File: config.mk
export PLATFORM = ihp-sg13g2
export DESIGN_NAME = cuenta_regresiva
export DESIGN_NICKNAME = d
export VERILOG_FILES = /design/src/rtl/cronometro_pkg.sv /design/src/rtl/bcd_digito_down.sv /design/src/rtl/cuenta_regresiva.sv
export SDC_FILE = /design/constraint.sdc
export NUM_CORES = 1
export LEC_CHECK = 0
export BUFFER_PORTS_ARGS = -buffer_cell sg13g2_buf_1
export CAP_MARGIN = 20
export CORE_MARGIN = 25
export CORE_UTILIZATION = 25
export DETAILED_ROUTE_END_ITERATION = 10
export SYNTH_ARGS = -nofsm -noshare
export SYNTH_HDL_FRONTEND = slang
export SYNTH_SLANG_ARGS = --single-unit
File: constraint.sdc
create_clock -name clk -period 2.6 [get_ports clk]
set_input_delay 0.39 -clock clk [delete_from_list [all_inputs] [get_ports clk]]
set_output_delay 0.39 -clock clk [all_outputs]
set_load 0.02 [all_outputs]
File: src/rtl/cronometro_pkg.sv
// Shared types and digit limits for the stopwatch / countdown digit chains.
package cronometro_pkg;

  typedef enum logic [1:0] {
    IDLE  = 2'd0,
    RUN   = 2'd1,
    PAUSE = 2'd2,
    DONE  = 2'd3
  } state_t;

  localparam logic [3:0] BCD_MAX = 4'd9;
  localparam logic [3:0] DEC_MAX = 4'd5;

  // Saturate a preset digit to the largest value its position can hold.
  function automatic logic [3:0] clamp_bcd(input logic [3:0] v, input logic [3:0] m);
    return (v > m) ? m : v;
  endfunction

endpackage

File: src/rtl/bcd_digito_down.sv
// One BCD down-counting digit: wraps from 0 to max_val and raises a borrow to the next digit.
module bcd_digito_down (
  input  logic       clk,
  input  logic       rst,
  input  logic       load,
  input  logic [3:0] load_val,
  input  logic       dec_en,
  input  logic [3:0] max_val,
  output logic [3:0] digit,
  output logic       borrow_out
);

  always_ff @(posedge clk or negedge rst) begin
    if (!rst) begin
      digit <= 4'd0;
    end else if (load) begin
      digit <= load_val;
    end else if (dec_en) begin
      digit <= (digit == 4'd0) ? max_val : digit - 4'd1;
    end
  end

  assign borrow_out = dec_en && (digit == 4'd0);

endmodule

File: src/rtl/cuenta_regresiva.sv
// BCD countdown timer (up to 59.99 s): FSM, 1/100 s prescaler, preset clamping and zero detect.
module cuenta_regresiva
  import cronometro_pkg::*;
#(
  parameter int DIV = 500000
) (
  input  logic       clk,
  input  logic       rst,
  input  logic       load,
  input  logic       start,
  input  logic       pause,
  input  logic [3:0] pre_decenas,
  input  logic [3:0] pre_unidades,
  input  logic [3:0] pre_decimas,
  input  logic [3:0] pre_centesimas,
  output logic [3:0] decenas,
  output logic [3:0] unidadesSegundo,
  output logic [3:0] decimas,
  output logic [3:0] centesimas,
  output logic       running,
  output logic       done,
  output logic [1:0] state_dbg
);

  localparam int PW = $clog2(DIV);
  localparam logic [PW-1:0] PMAX = PW'(DIV - 1);

  state_t        state_q, state_d;
  logic [PW-1:0] presc_q;
  logic          tick;
  logic          is_zero;
  logic          going_zero;
  logic          running_d, done_d;
  logic          b_cent, b_decim, b_unid, b_dec;

  // A pause or load in the wrap cycle suppresses the tick.
  assign tick = (state_q == RUN) && !load && !pause && (presc_q == PMAX);

  assign is_zero = (decenas == 4'd0) && (unidadesSegundo == 4'd0) &&
                   (decimas == 4'd0) && (centesimas == 4'd0);

  assign going_zero = tick && (decenas == 4'd0) && (unidadesSegundo == 4'd0) &&
                      (decimas == 4'd0) && (centesimas == 4'd1);

  always_ff @(posedge clk or negedge rst) begin
    if (!rst) begin
      state_q <= IDLE;
    end else begin
      state_q <= state_d;
    end
  end

  always_comb begin
    state_d = state_q;
    if (load) begin
      state_d = IDLE;
    end else begin
      case (state_q)
        IDLE:    if (start && !is_zero) state_d = RUN;
        RUN:     if (pause) state_d = PAUSE;
                 else if (going_zero) state_d = DONE;
        PAUSE:   if (start && !pause) state_d = RUN;
        default: state_d = state_q;
      endcase
    end
  end

  always_comb begin
    running_d = (state_d == RUN);
    done_d    = (state_q == RUN) && (state_d == DONE);
  end

  always_ff @(posedge clk or negedge rst) begin
    if (!rst) begin
      running <= 1'b0;
      done    <= 1'b0;
    end else begin
      running <= running_d;
      done    <= done_d;
    end
  end

  // Prescaler only advances in RUN; it keeps its phase across PAUSE.
  always_ff @(posedge clk or negedge rst) begin
    if (!rst) begin
      presc_q <= '0;
    end else if (load) begin
      presc_q <= '0;
    end else if (state_q == RUN && !pause) begin
      presc_q <= (presc_q == PMAX) ? '0 : presc_q + 1'b1;
    end
  end

  assign state_dbg = state_q;

  bcd_digito_down u_centesimas (
    .clk        (clk),
    .rst        (rst),
    .load       (load),
    .load_val   (clamp_bcd(pre_centesimas, BCD_MAX)),
    .dec_en     (tick),
    .max_val    (BCD_MAX),
    .digit      (centesimas),
    .borrow_out (b_cent)
  );

  bcd_digito_down u_decimas (
    .clk        (clk),
    .rst        (rst),
    .load       (load),
    .load_val   (clamp_bcd(pre_decimas, BCD_MAX)),
    .dec_en     (b_cent),
    .max_val    (BCD_MAX),
    .digit      (decimas),
    .borrow_out (b_decim)
  );

  bcd_digito_down u_unidades (
    .clk        (clk),
    .rst        (rst),
    .load       (load),
    .load_val   (clamp_bcd(pre_unidades, BCD_MAX)),
    .dec_en     (b_decim),
    .max_val    (BCD_MAX),
    .digit      (unidadesSegundo),
    .borrow_out (b_unid)
  );

  // The top digit never borrows past 00.00; going_zero stops the chain first.
  bcd_digito_down u_decenas (
    .clk        (clk),
    .rst        (rst),
    .load       (load),
    .load_val   (clamp_bcd(pre_decenas, DEC_MAX)),
    .dec_en     (b_unid),
    .max_val    (DEC_MAX),
    .digit      (decenas),
    .borrow_out (b_dec)
  );

  logic unused_borrow;
  assign unused_borrow = b_dec;

endmodule

* After elaboration in Yosys (flattened, before gate mapping)
Index checks and enable logic that the tools add are counted.
Word-level totals: bits in registers 39, input bits 21, output and inout port bits 20, word-level logic and storage cells 78
Operators by class: add/subtract/negate cells 5, order comparisons 4, equality and inequality tests 6, mux-type cells 25, reduce and logical (&&, ||, !) cells 30
Operator list (number):
- $mux W4 | 16
- $mux W19 | 3
- $add A19 B1 Y19 const B | 1
- $eq A19 B19 Y1 const B | 1
- $logic_and A1 B1 Y1 | 17
- $logic_not A4 Y1 | 4
- $sub A4 B1 Y4 const B | 4
- $gt A4 B4 Y1 const B | 3
- $mux W2 | 5
- $reduce_bool A2 Y1 | 5
- $pmux W2 S3 | 1
- $eq A2 B1 Y1 const B | 2
- $eq A2 B2 Y1 const B | 2
- $eq A4 B1 Y1 const B | 1
- $gt A4 B3 Y1 const B | 1
- $logic_not A1 Y1 | 3
- $logic_not A2 Y1 | 1

* Depth between registers and ports, before layout
Gate-level depths: netlist of run 1.
depth after elaboration 14, depth in mapped cells 6, depth with buffers taken out 5

* By module
From an unflattened synthesis of run 1, not the netlist that was laid out.
Second synthesis, totals: cell total of the unflattened synthesis 288, area total of the unflattened synthesis 4412.4 um^2
By module, submodules not included:
- cuenta_regresiva | times used 1, cells each 164, area an instance 2540.1 um^2, sequential area each 1126.7 um^2
- bcd_digito_down | times used 4, cells each 31, area an instance 468.1 um^2, sequential area each 196.0 um^2

* Worst setup path after synthesis of run 1
OpenSTA, ideal clock, no wires.
kind input to register, start point input pause, end point register u_unidades.digit[2], setup time 119 ps, arrival 1256 ps, data required time 2481 ps, slack 1225 ps, cell stages on the path 5, buffers on the path 0, path through nor2_2 > nand4_1 > nor4_2 > mux2_1 > a21o_1
Between the ends: word-level cells in the longest chain between the ends 6
Ends and longest elaborated chain:
- start, declared | RTL line cuenta_regresiva.sv:11 | input logic pause,
- $logic_not A1 Y1 | RTL line cuenta_regresiva.sv:37 | assign tick = (state_q == RUN) && !load && !pause && (presc_q == PMAX);
- $logic_and A1 B1 Y1 (2 in a row) | RTL line cuenta_regresiva.sv:37
- $logic_and A1 B1 Y1 (2 in a row) | RTL line bcd_digito_down.sv:23 | assign borrow_out = dec_en && (digit == 4'd0);
- $reduce_bool A2 Y1 (no source line)
- end signal, assigned | RTL line bcd_digito_down.sv:17 | digit <= load_val;
- end signal, assigned | RTL line bcd_digito_down.sv:19 | digit <= (digit == 4'd0) ? max_val : digit - 4'd1;
- end, declared | RTL line bcd_digito_down.sv:9 | output logic [3:0] digit,
No other way between the ends. A chain may end at the register's enable or synchronous reset.

* Worst setup path in the final report of run 1
start point register u_centesimas.digit[0], end point register u_unidades.digit[2]
Between the ends: word-level cells in the longest chain between the ends 4
Ends and longest elaborated chain (RTL line):
- start, declared | bcd_digito_down.sv:9
- start signal, assigned | bcd_digito_down.sv:17
- start signal, assigned | bcd_digito_down.sv:19
- $logic_not A4 Y1 | bcd_digito_down.sv:23
- $logic_and A1 B1 Y1 (2 in a row) | bcd_digito_down.sv:23
- $reduce_bool A2 Y1 (no source line)
No other way between the ends.

==> qor.csv, run 1 <==
stage;metric;value;unit
synth;avgSynthCellArea;15.9;um^2
job;cap_violations;0;
critical_path;crit_fanout;7;
routing;drc;0;
synth;ys_warn_count;1;
clock_tree;postCtsResizedCells;0;
finish;n_antenna_cell;0;
finish;nNetsFinal;338;
placement;gp_congestion;0.527;
floorplan;coreArea;16000;um^2
routing;via_count;1976;
synth;yosys.area_share.simple;34.2;%
synth;synth_top_area_share;46.1;%
power;ir_drop;4120;uV
critical_path;r2r-start;u_centesimas.digit[0]$_DFFE_PN0P_;
grt;grt_max_degree;9;
synth;synth_area_leaders;dfrbpq_1 46%, nor2_1 6.3%, xor2_1 5.3%;
power;power_density;266;nW/um^2
synth;synth.most_common_cell;dfrbpq_1;
sta;drv_fanout;0;
finish;syn2layout_area_growth;11.0;%
routing;drtIter0Drc;67;
routing;firstDrtPassIters;4;
sta;rsz0062_at_grt;false;
clock_tree;clk_path_buf_depth;2;
sta;tightest_slew;0.453;ns
synth;yosys.area_share.xor_xnor;7.36;%
sta;finalHoldViolations;0;
min_path;min_path_cells;2;
finish;fillers;1108;
clock_tree;clock-sinks;39;
sta;fin_crit_sh;58.1;%
floorplan;die_h;179;um
critical_path;crit_type;register to register;
critical_path;r2r-end;u_unidades.digit[2]$_DFFE_PN0P_;
synth;synth.mux.area_fraction;2.63;%
clock_tree;cts_hold_buf;0;
routing;wl_metal2;4340;um
min_path;min-delay-path-class;register to register;
floorplan;rows;33;
sta;finalClockSkew;0.00576;ns
outcome;outcome;complete, no violations;
clock_tree;postCtsSetupBuffers;0;
routing;wl_per_cell;26.5;um
grt;antenna_found_initial;0;
routing;ant_nets;0;
floorplan;die_w;179;um
synth;yosysUniqueCellTypes;31;
synth;ys_ff_latch;39;
grt;grt_pass1_wl;13300;um
critical_path;cp.required;2.72;ns
clock_tree;clk_pin_slew_worst_paths;0.04;ns
floorplan;ioPinCount;41;
sta;worst_slack;1.09;ns
synth;yosys-top-cells-count;39 x dfrbpq_1, 36 x nor2_1, 20 x nand3_1;
routing;wl_metal4;137;um
power;p_leak;719;nW
sta;slew_violations;0;
synth;synth_nets;282;
sta;setup_violations;0;
grt;grt_usage;3.82;%
routing;routed_wl;8390;um
clock_tree;clkLatencyLatePin;0.23;ns
synth;syn_inst;261;
synth;synth_comb_area_leader;simple AND/OR/NAND/NOR gates;
critical_path;crit_path_start_kind;register;
min_path;min_to;u_decenas.digit[3]$_DFFE_PN0P_;
clock_tree;cts_htree_levels;3;
min_path;hp-start;u_decenas.digit[3]$_DFFE_PN0P_;
critical_path;cp-end-kind;register;
floorplan;fp.dieArea;32000;um^2
placement;portBuffers;40;
synth;yosysTopAreaCell;dfrbpq_1;
sta;fin_crit;1.51;ns
floorplan;initial_core_util;25.9;%
critical_path;r2r_slack;1.09;ns
placement;place_ws;0.979;ns
floorplan;nWellTaps;0;
clock_tree;cts_tree;built;
grt;grt-ovfl-total;0;
clock_tree;root_buffer;buf_4;
placement;dpl.hpwl;6730;um
routing;wl_metal3;3920;um
sta;setup-tns-final;0;ns
synth;synth_flop_cell;dfrbpq_1;
routing;highest_layer;Metal4;
critical_path;reg2regPathDepth;5;
sta;slew_headroom;81.9;%
synth;yosysSeqAreaShare;46.1;%
synth;syn-cell-area;4140;um^2
critical_path;worst_ep_arrival_time;1.63;ns
grt;grt_pass1_vias;2054;
routing;drt-vias-per-instance;6.25;
sta;max_freq;0.662;GHz
clock_tree;cts-buffers-inserted;9;
synth;synth_compound_area_share;6.34;%
finish;drive_gt1_share;5.38;%
[critical path: stages, from the launching register on]
cell and delay [ns]:
dfrbpq_1 0.25, nor4_2 0.20, nand4_1 0.42, nor4_2 0.22
mux2_1 0.21, a21o_1 0.10
[cell families (layout without fill, tap and decap cells)]
| family | Yosys count | after routing |
|---|---|---|
| multiplexers | 6 | 6 |
| buffers and inverters | 21 | 76 |
| AND/OR/NAND/NOR | 148 | 148 |
| AO/OA/AOI/OAI | 26 | 26 |
| XOR/XNOR | 21 | 21 |
| flip-flops | 39 | 39 |
[worst max path at each step]
| stage | from | end | slack (ns) | depth (start not counted) |
|---|---|---|---|---|
| after CTS | u_centesimas.digit[0]$_DFFE_PN0P_ | u_unidades.digit[2]$_DFFE_PN0P_ | 1.09 | 5 |
| after global routing | u_centesimas.digit[0]$_DFFE_PN0P_ | u_unidades.digit[3]$_DFFE_PN0P_ | 0.93 | 5 |
| after global placement | pause | u_unidades.digit[2]$_DFFE_PN0P_ | 1.01 | 6 |
| after detailed placement | pause | u_unidades.digit[2]$_DFFE_PN0P_ | 0.98 | 6 |
| final | u_centesimas.digit[0]$_DFFE_PN0P_ | u_unidades.digit[2]$_DFFE_PN0P_ | 1.09 | 5 |
| after floorplan | pause | u_unidades.digit[2]$_DFFE_PN0P_ | 1.23 | 5 |
[per-stage QoR]
step / hold WS, ns / utilization [%] / area [um^2] / std cells / power, W
after floorplan: 0.304 / - / 4140 / 261 / 0.000922
after global placement: 0.280 / 27.9 / 4470 / 306 / 0.000971
after detailed placement: 0.290 / 27.9 / 4470 / 306 / 0.000974
after CTS: 0.304 / 28.8 / 4600 / 316 / 0.00124
after global routing: 0.309 / 28.8 / 4600 / 316 / 0.00128
final: 0.295 / 28.8 / 4600 / 316 / 0.00122
[sequential cells by signal, indices dropped and copies added (netlist names)]
signal,flops
u_decimas.digit,4
u_decenas.digit,4
state_dbg,2
u_unidades.digit,4
presc_q,19
done,1
u_centesimas.digit,4
running,1
[report_power, final]
| group | internal, W | total [W] | switching, W |
|---|---|---|---|
| clock network | 0.000128 | 0.000262 | 0.000134 |
| registers | 0.000833 | 0.000854 | 0.0000207 |
| logic | 0.0000402 | 0.000108 | 0.0000682 |
[cells in the final DEF, fill, tap and decap left out, drive strengths merged]
master	netlist	routed
a21o	3	3
a21oi	6	6
a221oi	1	1
a22oi	6	6
and2	10	10
and3	3	3
and4	5	5
buf	11	65
dfrbpq	39	39
inv	10	11
mux2	6	6
nand2	18	18
nand2b	6	6
nand3	20	20
nand3b	3	3
nand4	14	14
nor2	37	37
nor2b	5	5
nor3	9	9
nor4	10	10
o21ai	10	10
or2	4	4
or3	1	1
or4	3	3
xnor2	6	6
xor2	15	15
[layer usage]
metal | vias up | track usage [%]
Metal1 | 1060 | -
Metal2 | 891 | 9.24
Metal3 | 25 | 6.35
Metal4 | 0 | 0
Metal5 | - | 0
[cell type report]
cell class	instances	area, um^2	share of cell area [%]
timing repair buffer	56	406	8.83
sequential	39	1910	41.5
inverter	10	56.2	1.22
multi-input combinational	201	2090	45.5
clock buffer	9	131	2.84
clock inverter	1	5.44	0.118
Note: power is estimated with default switching activity, not from simulation.
==> inputs of run 2 (changes only) <==
clock period = 1.3 ns   (was 2.6 ns; I/O delays follow)
==> qor.csv, run 2 (synthesis results as in run 1) <==
stage;metric;value;unit;change
sta;slew_headroom;89.2;%;+7.3 points
clock_tree;clock-sinks;39;;unchanged
clock_tree;clk_pin_slew_worst_paths;0.05;ns;about the same
routing;ant_nets;0;;unchanged
floorplan;die_w;179;um;unchanged
routing;wl_metal3;4080;um;+4.3%
sta;tightest_slew;0.271;ns;-0.182 ns
placement;portBuffers;40;;unchanged
clock_tree;cts_htree_levels;3;;unchanged
grt;metal4_usage;0.0143;%;+0.014 points
sta;slew_violations;0;;unchanged
sta;finalHoldViolations;0;;unchanged
routing;drc;0;;unchanged
finish;final_common_cell;buf_1;;
critical_path;cp.required;1.41;ns;-1.31 ns
floorplan;rows;33;;unchanged
clock_tree;clk_path_buf_depth;2;;unchanged
routing;via_count;2040;;+3.2%
sta;setup-tns-final;0;ns;unchanged
clock_tree;cts-buffers-inserted;9;;unchanged
floorplan;nWellTaps;0;;unchanged
sta;rsz0062_at_grt;true;;
routing;drtIter0Drc;108;;+61%
clock_tree;cts_tree;built;;
power;p_leak;709;nW;-1.5%
min_path;min_to;u_centesimas.digit[1]$_DFFE_PN0P_;;
critical_path;worst_ep_arrival_time;1.32;ns;-0.31 ns
finish;nNetsFinal;365;;+8.0%
routing;drt-vias-per-instance;5.85;;-6.5%
critical_path;crit_type;register to register;;
finish;final_util;30.5;%;+1.7 points
floorplan;die_h;179;um;unchanged
sta;drv_fanout;0;;unchanged
grt;grt_max_degree;9;;unchanged
routing;routed_wl;8770;um;+4.5%
critical_path;r2r-start;presc_q[7]$_DFFE_PN0P_;;
grt;metal2_usage;9.41;%;+0.17 points
critical_path;reg2regPathDepth;5;;unchanged
floorplan;coreArea;16000;um^2;unchanged
min_path;min-delay-path-class;primary input to register;;
power;power_density;520;nW/um^2;+95%
finish;syn2layout_area_growth;17.6;%;
finish;final_cell_mix;82 x buf_1, 38 x dfrbpq_1, 36 x nor2_1;;
critical_path;r2r-end;u_unidades.digit[3]$_DFFE_PN0P_;;
critical_path;crit_path_start_kind;register;;
outcome;outcome;complete, no violations;;
placement;place_ws;0.0509;ns;-0.928 ns
sta;worst_slack;0.0901;ns;-1.00 ns
sta;holdWs;0.142;ns;-0.154 ns
grt;grt-ovfl-total;0;;unchanged
grt;antenna_found_initial;0;;unchanged
power;ir_drop;2570;uV;-38%
routing;wl_metal2;4610;um;+6.4%
critical_path;crit_fanout;8;;+1
grt;grt_usage;3.90;%;+0.084 points
floorplan;ioPinCount;41;;unchanged
min_path;hp-start;pre_centesimas[1];;
sta;setup_violations;0;;unchanged
routing;firstDrtPassIters;4;;unchanged
finish;largest_reg_flops;19;;unchanged
grt;grt_pass1_vias;2101;;+2.3%
job;cap_violations;0;;unchanged
critical_path;cp-end-kind;register;;
sta;fin_crit_sh;93.1;%;+35 points
floorplan;fp.dieArea;32000;um^2;unchanged
grt;grt_use_metal3;6.50;%;+0.15 points
clock_tree;clkLatencyLatePin;0.24;ns;about the same
grt;grt_pass1_wl;13500;um;+1.8%
placement;dpl.hpwl;7050;um;+4.8%
placement;gp_congestion;0.521;;-1.0%
min_path;min_path_cells;3;;+1
finish;drive_gt1_share;8.31;%;+2.9 points
clock_tree;root_buffer;buf_4;;
finish;n_antenna_cell;0;;unchanged
critical_path;r2r_slack;0.09;ns;-1.00 ns
grt;busiest_layer;Metal2;;
floorplan;initial_core_util;25.9;%;unchanged
routing;wl_metal4;68;um;-50%
sta;fin_crit;1.21;ns;-0.300 ns
routing;wl_per_cell;25.1;um;-5.4%
sta;finalClockSkew;0.00901;ns;+0.00325 ns
sta;max_freq;0.827;GHz;+25%
finish;top_register;presc_q;;
run 2: how the worst max path moves through the flow:
| stage | slack (ns) | from | depth (start not counted) | to |
|---|---|---|---|---|
| final | 0.09 | presc_q[7]$_DFFE_PN0P_ | 5 | u_unidades.digit[3]$_DFFE_PN0P_ |
| after CTS | 0.03 | presc_q[7]$_DFFE_PN0P_ | 5 | u_decimas.digit[2]$_DFFE_PN0P_ |
| after global placement | 0.07 | presc_q[6]$_DFFE_PN0P_ | 6 | presc_q[15]$_DFFE_PN0P_ |
| after floorplan | -0.005 | presc_q[0]$_DFFE_PN0P_ | 5 | u_unidades.digit[2]$_DFFE_PN0P_ |
| after detailed placement | 0.05 | presc_q[7]$_DFFE_PN0P_ | 5 | u_decimas.digit[2]$_DFFE_PN0P_ |
| after global routing | -0.002 | presc_q[1]$_DFFE_PN0P_ | 7 | u_decenas.digit[1]$_DFFE_PN0P_ |
run 2: final cells by class:
type | count | area [um^2]
timing repair buffer | 83 | 621
fill | 1082 | 11100
multi-input combinational | 201 | 2110
clock buffer | 15 | 174
inverter | 10 | 56.2
clock inverter | 1 | 5.44
sequential | 39 | 1910
run 2: worst max-delay path: stages (launching register included):
cell and delay (ns):
dfrbpq_1 0.22, nand2b_1 0.11, or3_2 0.25, nor4_2 0.20, mux2_1 0.21, nor3_2 0.08
run 2: power by group:
part	switching [W]	total, W	internal, W
Clock	0.000289	0.000598	0.000307
Combinational	0.000158	0.000247	0.0000891
Sequential	0.0000250	0.00169	0.00167
Total	0.000472	0.00254	0.00206
run 2: per-layer routing:
layer   share of wire (%)  up-vias
Metal1                  -     1117
Metal2                 53      903
Metal3                 47       20
Metal4               0.78        0
Metal5                  0        -
run 2: per-stage QoR:
| stage | power [W] | std cells | instance area, um^2 |
|---|---|---|---|
| 3_3_place_gp | 0.00195 | 329 | 4640 |
| 4_1_cts | 0.00256 | 345 | 4820 |
| 5_1_grt | 0.00264 | 349 | 4880 |
| 2_1_floorplan | 0.00184 | 261 | 4150 |
| 3_5_place_dp | 0.00196 | 329 | 4640 |
| 6_report | 0.00254 | 349 | 4880 |
run 2: repair_timing:
| item | CTS | global route |
|---|---|---|
| hold buffers | 0 | 0 |
| resized for setup | 0 | 6 |
| setup buffers | 0 | 4 |
| hold endpoints to repair | 0 | 0 |
| endpoints found under the setup margin | 0 | 18 |
